**src/rtl/dual_sram_ctrl_port.sv**
```systemverilog
// One SRAM port's command registers and read-response tracking.
// Any cycle without an accepted request issues a dummy read, so the port never writes by accident.
module dual_sram_ctrl_port #(
    parameter int WIDTH      = 8,
    parameter int ADDR_WIDTH = 3
) (
    input  logic                  clk,
    input  logic                  reset,
    input  logic                  accept,
    input  logic                  req_we,
    input  logic [ADDR_WIDTH-1:0] req_addr,
    input  logic [WIDTH-1:0]      req_wdata,
    output logic                  mem_read_ena,
    output logic [ADDR_WIDTH-1:0] mem_addr,
    output logic [WIDTH-1:0]      mem_wdata,
    output logic                  rsp_valid
);

    logic pending_reg;

    always_ff @(posedge clk) begin
        if (reset) begin
            mem_read_ena <= 1'b0;
            mem_addr     <= '0;
            mem_wdata    <= '0;
            pending_reg  <= 1'b0;
            rsp_valid    <= 1'b0;
        end else begin
            if (accept) begin
                mem_addr     <= req_addr;
                mem_wdata    <= req_wdata;
                mem_read_ena <= !req_we;
            end else begin
                mem_read_ena <= 1'b1;
            end
            // The SRAM registers its output one edge after the command lands.
            pending_reg <= accept && !req_we;
            rsp_valid   <= pending_reg;
        end
    end

endmodule

```
**src/rtl/dual_sram_ctrl.sv**
```systemverilog
// Two-channel request controller for a 2-port synchronous SRAM with shared chip select.
// Port A wins same-address write collisions; port B stalls for that cycle.
module dual_sram_ctrl #(
    parameter int WIDTH      = 8,
    parameter int DEPTH      = 8,
    parameter int ADDR_WIDTH = $clog2(DEPTH)
) (
    input  logic                  clk,
    input  logic                  reset,
    input  logic                  req_valid_a,
    output logic                  req_ready_a,
    input  logic                  req_we_a,
    input  logic [ADDR_WIDTH-1:0] req_addr_a,
    input  logic [WIDTH-1:0]      req_wdata_a,
    output logic                  rsp_valid_a,
    output logic [WIDTH-1:0]      rsp_data_a,
    input  logic                  req_valid_b,
    output logic                  req_ready_b,
    input  logic                  req_we_b,
    input  logic [ADDR_WIDTH-1:0] req_addr_b,
    input  logic [WIDTH-1:0]      req_wdata_b,
    output logic                  rsp_valid_b,
    output logic [WIDTH-1:0]      rsp_data_b,
    output logic                  mem_chip_sel,
    output logic                  mem_read_ena_a,
    output logic [ADDR_WIDTH-1:0] mem_addr_a,
    output logic [WIDTH-1:0]      mem_wdata_a,
    input  logic [WIDTH-1:0]      mem_dout_a,
    output logic                  mem_read_ena_b,
    output logic [ADDR_WIDTH-1:0] mem_addr_b,
    output logic [WIDTH-1:0]      mem_wdata_b,
    input  logic [WIDTH-1:0]      mem_dout_b
);

    logic ww_conflict;
    logic accept_a;
    logic accept_b;

    assign ww_conflict = req_valid_a && req_we_a && req_valid_b && req_we_b &&
                         (req_addr_a == req_addr_b);
    assign req_ready_a = !reset;
    assign req_ready_b = !reset && !ww_conflict;
    assign accept_a    = req_valid_a && req_ready_a;
    assign accept_b    = req_valid_b && req_ready_b;

    assign rsp_data_a = mem_dout_a;
    assign rsp_data_b = mem_dout_b;

    always_ff @(posedge clk) begin
        if (reset) begin
            mem_chip_sel <= 1'b0;
        end else begin
            mem_chip_sel <= accept_a || accept_b;
        end
    end

    dual_sram_ctrl_port #(.WIDTH(WIDTH), .ADDR_WIDTH(ADDR_WIDTH)) u_port_a (
        .clk          (clk),
        .reset        (reset),
        .accept       (accept_a),
        .req_we       (req_we_a),
        .req_addr     (req_addr_a),
        .req_wdata    (req_wdata_a),
        .mem_read_ena (mem_read_ena_a),
        .mem_addr     (mem_addr_a),
        .mem_wdata    (mem_wdata_a),
        .rsp_valid    (rsp_valid_a)
    );

    dual_sram_ctrl_port #(.WIDTH(WIDTH), .ADDR_WIDTH(ADDR_WIDTH)) u_port_b (
        .clk          (clk),
        .reset        (reset),
        .accept       (accept_b),
        .req_we       (req_we_b),
        .req_addr     (req_addr_b),
        .req_wdata    (req_wdata_b),
        .mem_read_ena (mem_read_ena_b),
        .mem_addr     (mem_addr_b),
        .mem_wdata    (mem_wdata_b),
        .rsp_valid    (rsp_valid_b)
    );

endmodule

```
**config.mk**
```make
export PLATFORM = asap7
export DESIGN_NAME = dual_sram_ctrl
export DESIGN_NICKNAME = d
export VERILOG_FILES = /design/src/rtl/dual_sram_ctrl_port.sv /design/src/rtl/dual_sram_ctrl.sv
export SDC_FILE = /design/constraint.sdc
export NUM_CORES = 1
export LEC_CHECK = 0
export BUFFER_PORTS_ARGS = -buffer_cell BUFx2_ASAP7_75t_R
export CORE_ASPECT_RATIO = 2
export CORE_MARGIN = 3
export CORE_UTILIZATION = 45
export CORNER = BC
export CTS_CLUSTER_DIAMETER = 25
export DETAILED_ROUTE_END_ITERATION = 16
export PLACE_DENSITY_LB_ADDON = 0.25
export SLEW_MARGIN = 5
export SYNTH_ARGS = -nofsm -noshare
export SYNTH_HDL_FRONTEND = slang
export SYNTH_HIERARCHICAL = 1
export SYNTH_MINIMUM_KEEP_SIZE = 0
export SYNTH_SLANG_ARGS = --single-unit
```
**constraint.sdc**
```tcl
# times in ps, capacitances in fF
create_clock -name clk -period 150 [get_ports clk]
set_clock_uncertainty 20 [all_clocks]
set_input_delay 0 -clock clk [delete_from_list [all_inputs] [get_ports clk]]
set_output_delay 0 -clock clk [all_outputs]
set_load 1 [all_outputs]
```
==> metrics, run 1 <==
Syn. warnings 34; arrival time worst endpoint between 150 and 200 ps; Final Setup Violations 0; first-pass GRT wire length 1000 µm; routed length on M3 321 µm; fin area 34.2 µm²; vias in the first global route about 2000; router iterations before antenna repair 2; GP Congestion around 0.51; # H-tree levels 2; maximum vdd ir drop between 0.008 and 0.009 V; Final #Nets 377; Min Clock Period, post-route 148 ps; drt first-iter violations 55; fin. max-slew vios 0; Post-Syn Area 19.8 µm²; Avg Vias per Cell between 4 and 5; CTS root buf BUFx2; Pwr Total approximately 0.7 mW; Synth top area share roughly 43%; post-synthesis sequential area ratio 42.8%; clk buf depth 2; ANT nets after route 0; Avg Inst Size Synth 0.120 µm²; Total GRT Usage under 10%; Synth area leader DFFHQNx1; later-pin clock latency in the skew report 36 ps; Leak roughly 21 nW; DP HPWL 409 µm; Max FO, Critical Path 4; Netlist cell types 16; area grow syn2layout 73.1%; Crit-path slowest cell AND4x2; Slew HR between 80% and 90%; biggest regs u_port_a/mem_wdata: 8 flops, u_port_b/mem_wdata: 8 flops; Placeable Area 41.4 µm²; grt ovf 0; TritonCTS clock tree built; Vias about 1900; Die Ht 15.4 µm; full die area approximately 160 µm²; largest net degree at the start of global routing 17; I/O pins 89; Tightest Pin Transition around 60 ps; crit start category input pin; Worst Path Required 166 ps; Synth Register Bits 29; status finished, final reports clean; fin crit share 98.4%; initial core utilization 47.7%; Num Clock Sinks 29; final WL between 700 and 800 µm; Final Hold Fails 0; num rows 33; CP Capture Type flop; Clock transition at path regs between 15 and 20 ps; IO buf count 56; Hold Path Class input pin to output port; number of fill cells around 210; maxcap violations 0; Die X 10.7 µm; RSZ-0062 raised after global routing no; Mapped Cells 165; P per Cell Area 20800 nW/µm²; M2 wire length 183 µm; per-cell routed wire length 1.75 µm; total CTS buffers 5; CP most frequent cell BUFx2; top cells by area, synth DFFHQNx1, OA21x2, NOR2x1, AND2x2, INVx1; M4 Routed Length 100 µm; DR DRC count 0; syn_nets about 210; area post-placement 24.7 µm²; Fmax 6.77 GHz; CP cell instances BUFx2 -> BUFx2 -> AND4x1 -> AND4x2 -> NOR2x2 -> BUFx3 -> AND2x2 -> BUFx2 -> OA21x2 -> BUFx2; CP peak stage delay 29 ps; post-CTS setup repair buffer count 0; number of antenna diodes 0; CP Class input pin to flop; share of cells above drive strength 1 72.5%
per-layer routing:
metal | global-route usage [%] | share of wire [%] | vias up
M1 | - | - | 804
M2 | 6.56 | 26 | 904
M3 | 10.2 | 46 | 130
M4 | 4.02 | 14 | 56
M5 | 3.81 | 14 | 0
M6 | 0 | 0 | 0
M7 | 0 | 0 | -
where the power goes:
group          switching, mW  internal [mW]
clock                  0.105          0.121
combinational         0.0644          0.107
sequential           0.00865          0.305
total                  0.178          0.534
layout make-up:
| type | instances | area [µm²] | share of cell area (%) |
|---|---|---|---|
| clock buffers | 8 | 0.831 | 2.43 |
| inverters | 32 | 1.41 | 4.14 |
| multi-input cells | 82 | 7.98 | 23.3 |
| flip-flops and latches | 29 | 8.46 | 24.7 |
| well taps | 66 | 1.92 | 5.63 |
| repair buffers | 183 | 13.6 | 39.7 |
timing repair:
action | 4_1_cts | 5_1_grt
endpoints found under the hold margin | 45 | 17
gates resized for setup | 0 | 1
endpoints found under the setup margin | 0 | 3
hold buffers | 101 | 17
stage by stage:
step	instances	hold slack, ps	utilization [%]	setup slack (ps)	TNS (ps)
2_1_floorplan	165	-25.3	-	3.65	0
3_3_place_gp	274	-20.0	59.8	-5.40	-50.6
3_5_place_dp	274	-20.0	59.8	-8.33	-88.9
4_1_cts	383	-8.23	79.6	3.57	0
5_1_grt	400	3.20	82.6	1.29	0
6_report	400	2.58	82.6	2.37	0
synth_stat cells:
| library cell | n |
|---|---|
| AND2x2 | 23 |
| AND3x1 | 2 |
| AND4x1 | 1 |
| AND4x2 | 1 |
| AOI21x1 | 2 |
| BUFx2 | 16 |
| BUFx3 | 2 |
| BUFx6f | 4 |
| DFFHQNx1 | 29 |
| INVx1 | 32 |
| NAND2x1 | 1 |
| NOR2x1 | 24 |
| NOR2x2 | 2 |
| OA21x2 | 23 |
| XNOR2x1 | 2 |
| XNOR2x2 | 1 |
final timing paths:
check                               startpoint                                 end  slack [ps]  depth (start not counted)
min reg2reg    u_port_b/pending_reg$_SDFF_PP0_       u_port_b/rsp_valid$_SDFF_PP0_          14                          1
max                                   req_we_b  u_port_b/mem_wdata[0]$_SDFFE_PP0P_           2                         10
max reg2reg  u_port_a/mem_addr[2]$_SDFFE_PP0P_   u_port_a/mem_addr[2]$_SDFFE_PP0P_          44                          3
min                              mem_dout_a[7]                       rsp_data_a[7]           3                          2
worst max-delay path: cells and delay by family:
kind / cells / cell delay [ps]
AOI/OAI and AO/OA: 1 / 16
buffers and inverters: 5 / 67
and+or+nand+nor: 4 / 79
cells by family (layout without fill, tap and decap cells):
family                    Yosys count  after routing  share of synthesized area (%)
xor gates and xnor gates            3              3                           2.58
buffers and inverters              54            223                           16.8
DFF                                29             29                           42.8
AOI/OAI and AO/OA                  25             25                           13.1
and+or+nand+nor                    54             54                           24.7
cell usage in the layout (no fill, tap or decap), drive strengths merged:
cell type / instances
AND2: 23
AND3: 2
AND4: 2
AOI21: 2
BUF: 191
DFFHQN: 29
INV: 32
NAND2: 1
NOR2: 26
OA21: 23
XNOR2: 3
Power figures use the tool's default switching activity.
==> run 2: changes to the inputs <==
- BUFFER_PORTS_ARGS: -buffer_cell BUFx2_ASAP7_75t_R -> -buffer_cell BUFx4_ASAP7_75t_R
==> metrics, run 2 (synthesized netlist as in run 1, its figures left out) <==
num rows 33 (unchanged); Min Clock Period, post-route 146 ps (was 148 ps); status finished, final reports clean (unchanged); pre-CTS WS -13.1 ps (was -8.33 ps); number of antenna diodes 0 (unchanged); # H-tree levels 2 (unchanged); Worst Path Required 165 ps (was 166 ps); M2 wire length 179 µm (was 183 µm); CTS root buf BUFx2 (unchanged); per-cell routed wire length 1.83 µm (was 1.75 µm); Fmax 6.83 GHz (was 6.77 GHz); fin area 35.6 µm² (was 34.2 µm²); post-route setup slack 3.64 ps (was 2.37 ps); non-filler instance count after layout 397 (was 400); DR DRC count 0 (unchanged); routed length on M3 346 µm (was 321 µm); Tightest Pin Transition 65.9 ps (was 61.8 ps); Setup crit start req_valid_b (was req_we_b); ANT nets after route 0 (unchanged); Final Hold Fails 0 (unchanged); clk buf depth 2 (unchanged); RSZ-0062 raised after global routing no (unchanged); CP most frequent cell BUFx2 (unchanged); Die X 10.7 µm (unchanged); maxcap violations 0 (unchanged); Avg Vias per Cell 4.79 (was 4.74); Max FO, Critical Path 14 (was 4); I/O pins 89 (unchanged); crit start category input pin (unchanged); initial core utilization 47.7% (unchanged); Worst Reg-to-Reg Cells 3 (unchanged); Die Ht 15.4 µm (unchanged); later-pin clock latency in the skew report 35 ps (was 36 ps); Leak 22.7 nW (was 21.0 nW); arrival time worst endpoint 161 ps (was 163 ps); commonest non-fill, non-tap cell in the layout BUFx2 (unchanged); Crit-path slowest cell AND4x2 (unchanged); GP Congestion 0.514 (was 0.510); Hold Path Class input pin to output port (unchanged); Worst Setup EP u_port_b/mem_wdata[5]$_SDFFE_PP0P_ (was u_port_b/mem_wdata[0]$_SDFFE_PP0P_); drt first-iter violations 42 (was 55); Vias 1902 (was 1894); R2R Setup Slk 45 ps (was 44 ps); total CTS buffers 5 (unchanged); maximum vdd ir drop 0.00943 V (was 0.00886 V); vias in the first global route 2082 (was 2021); Worst R2R Start u_port_a/mem_addr[1]$_SDFFE_PP0P_ (was u_port_a/mem_addr[2]$_SDFFE_PP0P_); grt ovf 0 (unchanged); Crit path buffers/inverters 4 (was 5); Pwr Total 0.725 mW (was 0.711 mW); full die area 164 µm² (unchanged); DP HPWL 430 µm (was 409 µm); P per Cell Area 20400 nW/µm² (was 20800 nW/µm²); final WL 728 µm (was 701 µm); Final #Nets 374 (was 377); CP Capture Type flop (unchanged); number of fill cells 188 (was 208); fin. max-slew vios 0 (unchanged); fin crit share 97.6% (was 98.4%); TritonCTS clock tree built (unchanged); RR Endpoint u_port_a/mem_addr[1]$_SDFFE_PP0P_ (was u_port_a/mem_addr[2]$_SDFFE_PP0P_); Final Setup Violations 0 (unchanged); Total GRT Usage 5.23% (was 4.98%); Placeable Area 41.4 µm² (unchanged); DR top layer M5 (unchanged); share of cells above drive strength 1 71.9% (was 72.5%); CP Class input pin to flop (unchanged); worst hold slack 2.52 ps (was 2.58 ps); M4 Routed Length 100 µm (unchanged); placed cell count 272 (was 274); CP cell instances BUFx2 -> BUFx4 -> AND4x1 -> AND4x2 -> NOR2x2 -> BUFx6f -> AND2x2 -> BUFx2 -> OA21x2 (was BUFx2 -> BUFx2 -> AND4x1 -> AND4x2 -> NOR2x2 -> BUFx3 -> AND2x2 -> BUFx2 -> OA21x2 -> BUFx2); most frequent cells in the layout BUFx2, BUFx4, INVx1 (was BUFx2, INVx1, DFFHQNx1); Slew HR 79.4% (was 80.7%); area post-placement 26.3 µm² (was 24.7 µm²); CP peak stage delay 29 ps (about the same); router iterations before antenna repair 4 (was 2); area grow syn2layout 80.3% (was 73.1%); biggest regs u_port_a/mem_wdata: 8 flops, u_port_b/mem_wdata: 8 flops (unchanged); Worst path depth 9 (was 10); CP top delay family simple AND/OR/NAND/NOR gates (unchanged); Clock transition at path regs 18 ps (about the same); first-pass GRT wire length 1060 µm (was 1000 µm); largest net degree at the start of global routing 17 (unchanged); IO buf count 56 (unchanged); Num Clock Sinks 29 (unchanged)
-- run 2: report_power, final --
group          switching [mW]  internal [mW]
Clock                   0.101          0.121
Combinational          0.0647          0.125
Sequential            0.00877          0.305
-- run 2: worst min-delay path by stage --
stage	to	slack (ps)	cells past startpoint	start
2_1_floorplan	u_port_a/mem_read_ena$_SDFF_PP0_	-25	1	reset
3_3_place_gp	rsp_data_a[7]	-20	0	mem_dout_a[7]
3_5_place_dp	rsp_data_a[7]	-20	0	mem_dout_a[7]
4_1_cts	rsp_data_a[3]	-8	1	mem_dout_a[3]
5_1_grt	u_port_b/mem_addr[2]$_SDFFE_PP0P_	2	5	req_addr_b[2]
6_report	rsp_data_a[6]	3	2	mem_dout_a[6]
-- run 2: per-stage QoR --
stage | TNS, ps | utilization (%)
floorplan | 0 | -
global placement | -102 | 63.5
detailed placement | -124 | 63.5
CTS | 0 | 83.3
global route | 0 | 86.1
finish | 0 | 86.1
-- run 2: final cells by class --
cell class                      count  area [µm²]  share of cell area [%]
Sequential cell                    29        8.46                    23.7
Tap cell                           66        1.92                    5.40
Inverter                           32        1.40                    3.93
Timing Repair Buffer              180        15.0                    42.2
Multi-Input combinational cell     82        7.98                    22.4
Clock buffer                        8       0.831                    2.33
-- run 2: metal layers --
layer | vias to the layer above | global-route usage (%)
M2 | 932 | 6.79
M3 | 116 | 10.7
M5 | 0 | 4.37
M4 | 55 | 3.97
M1 | 799 | -
M7 | - | 0
M6 | 0 | 0
-- run 2: timing repair --
action / in CTS / in global routing
gates resized for setup: 0 / 0
setup buffers: 0 / 0
hold buffers: 101 / 16
endpoints found under the hold margin: 45 / 16
==> run 3: changes to the inputs <==
- RECOVER_POWER: default -> 50
==> metrics, run 3 (synthesized netlist as in run 1, its figures left out) <==
status finished, final reports clean (unchanged); GP Congestion 0.514 (unchanged); switching share of power 24.0% (about the same); largest net degree at the start of global routing 17 (unchanged); I/O pins 89 (unchanged); # H-tree levels 2 (unchanged); most frequent cells in the layout BUFx2, BUFx4, INVx1 (unchanged); area grow syn2layout 80.2% (was 80.3%); non-filler instance count after layout 397 (unchanged); Crit-path slowest cell AND4x2 (unchanged); ANT nets after route 0 (unchanged); drt first-iter violations 42 (unchanged); final WL 728 µm (unchanged); P per Cell Area 20400 nW/µm² (about the same); Placeable Area 41.4 µm² (unchanged); CTS root buf BUFx2 (unchanged); crit start category input pin (unchanged); Final Setup Violations 0 (unchanged); CP most frequent cell BUFx2 (unchanged); CP peak stage delay 29 ps (about the same); Clock transition at path regs 18 ps (about the same); Avg Vias per Cell 4.79 (unchanged); maxcap violations 0 (unchanged); Pint 0.551 mW (about the same); DR DRC count 0 (unchanged); Leak 22.6 nW (was 22.7 nW); Max FO, Critical Path 14 (unchanged); per-cell routed wire length 1.83 µm (unchanged); full die area 164 µm² (unchanged); Combinational Power Share 26.1% (about the same); area post-placement 26.3 µm² (unchanged); later-pin clock latency in the skew report 35 ps (about the same); RSZ-0062 raised after global routing no (unchanged); Slew HR 79.3% (was 79.4%); Worst Reg-to-Reg Cells 3 (unchanged); CP top delay family simple AND/OR/NAND/NOR gates (unchanged); worst hold slack 2.52 ps (unchanged); Worst Path Required 165 ps (about the same); num rows 33 (unchanged); initial core utilization 47.7% (unchanged); post-CTS setup repair buffer count 0 (unchanged); Vias 1902 (unchanged); router iterations before antenna repair 4 (unchanged); DP HPWL 430 µm (unchanged); Hold Path Class input pin to output port (unchanged); Crit path buffers/inverters 4 (unchanged); Total GRT Usage 5.23% (unchanged); placed cell count 272 (unchanged); number of antenna diodes 0 (unchanged); vias in the first global route 2082 (unchanged); share of cells above drive strength 1 71.9% (unchanged); fin crit share 97.6% (about the same); Final Hold Fails 0 (unchanged); sequential power share 43.3% (about the same); Min Clock Period, post-route 146 ps (about the same); P_sw 0.174 mW (about the same); grt ovf 0 (unchanged); Die Ht 15.4 µm (unchanged); Tightest Pin Transition 66.4 ps (was 65.9 ps); first-pass GRT wire length 1060 µm (unchanged); fin area 35.6 µm² (about the same); commonest non-fill, non-tap cell in the layout BUFx2 (unchanged); M4 Routed Length 100 µm (unchanged); final core occ 86.0% (was 86.1%); worst hold path stage count 2 (unchanged); CP Capture Type flop (unchanged); routed length on M3 346 µm (unchanged); fin. max-slew vios 0 (unchanged); arrival time worst endpoint 161 ps (about the same); Die X 10.7 µm (unchanged); Fmax 6.83 GHz (about the same); total CTS buffers 5 (unchanged); Clk pwr share 30.6% (about the same); TritonCTS clock tree built (unchanged); Num Clock Sinks 29 (unchanged); M2 wire length 179 µm (unchanged); CP Class input pin to flop (unchanged); Final #Nets 374 (unchanged); IO buf count 56 (unchanged); post_cts resized 0 (unchanged); maximum vdd ir drop 0.00943 V (about the same); clk buf depth 2 (unchanged); CP cell instances BUFx2 -> BUFx4 -> AND4x1 -> AND4x2 -> NOR2x2 -> BUFx6f -> AND2x2 -> BUFx2 -> OA21x2 (unchanged); Hold-fix buffers, CTS 101 (unchanged); biggest regs u_port_a/mem_wdata: 8 flops, u_port_b/mem_wdata: 8 flops (unchanged); Worst path depth 9 (unchanged)
-- run 3: worst paths after layout --
| check | to | slack, ps | startpoint |
|---|---|---|---|
| max | u_port_b/mem_wdata[5]$_SDFFE_PP0P_ | 4 | req_valid_b |
| min | rsp_data_a[6] | 3 | mem_dout_a[6] |
| max reg2reg | u_port_a/mem_addr[1]$_SDFFE_PP0P_ | 45 | u_port_a/mem_addr[1]$_SDFFE_PP0P_ |
| min reg2reg | u_port_b/rsp_valid$_SDFF_PP0_ | 11 | u_port_b/pending_reg$_SDFF_PP0_ |
-- run 3: layer usage --
| metal | global-route usage (%) | share of wire, % | vias up |
|---|---|---|---|
| M4 | 3.97 | 14 | 55 |
| M5 | 4.37 | 14 | 0 |
| M7 | 0 | 0 | - |
| M3 | 10.7 | 48 | 116 |
| M1 | - | - | 799 |
| M2 | 6.79 | 25 | 932 |
| M6 | 0 | 0 | 0 |
-- run 3: power groups by stage --
| stage | Combinational, mW | Sequential (mW) | Clock, mW |
|---|---|---|---|
| 3_3_place_gp | 0.121 | 0.324 | 0 |
| 5_1_grt | 0.198 | 0.314 | 0.235 |
| 3_5_place_dp | 0.122 | 0.325 | 0 |
| 6_report | 0.189 | 0.314 | 0.222 |
| 4_1_cts | 0.180 | 0.314 | 0.225 |
| 2_1_floorplan | 0.0720 | 0.324 | 0 |
-- run 3: through the flow --
step / setup TNS (ps) / power (mW) / setup WS (ps)
6_report: 0 / 0.725 / 3.61
5_1_grt: 0 / 0.747 / 4.20
4_1_cts: 0 / 0.718 / 6.57
3_5_place_dp: -124 / 0.447 / -13.1
3_3_place_gp: -102 / 0.445 / -10.2
2_1_floorplan: 0 / 0.396 / 3.65
-- run 3: cell type report --
| cell class | count | area, µm² |
|---|---|---|
| repair buffers | 180 | 15.0 |
| fillers | 189 | 5.77 |
| well taps | 66 | 1.92 |
| inverters | 32 | 1.40 |
| flip-flops and latches | 29 | 8.46 |
| clock buffers | 8 | 0.831 |
| multi-input cells | 82 | 7.98 |
-- run 3: worst register-to-register path: stages, from the launching register on --
cell      delay, ps
DFFHQNx1         42
NOR2x1           10
OA21x2           16
BUFx2            13
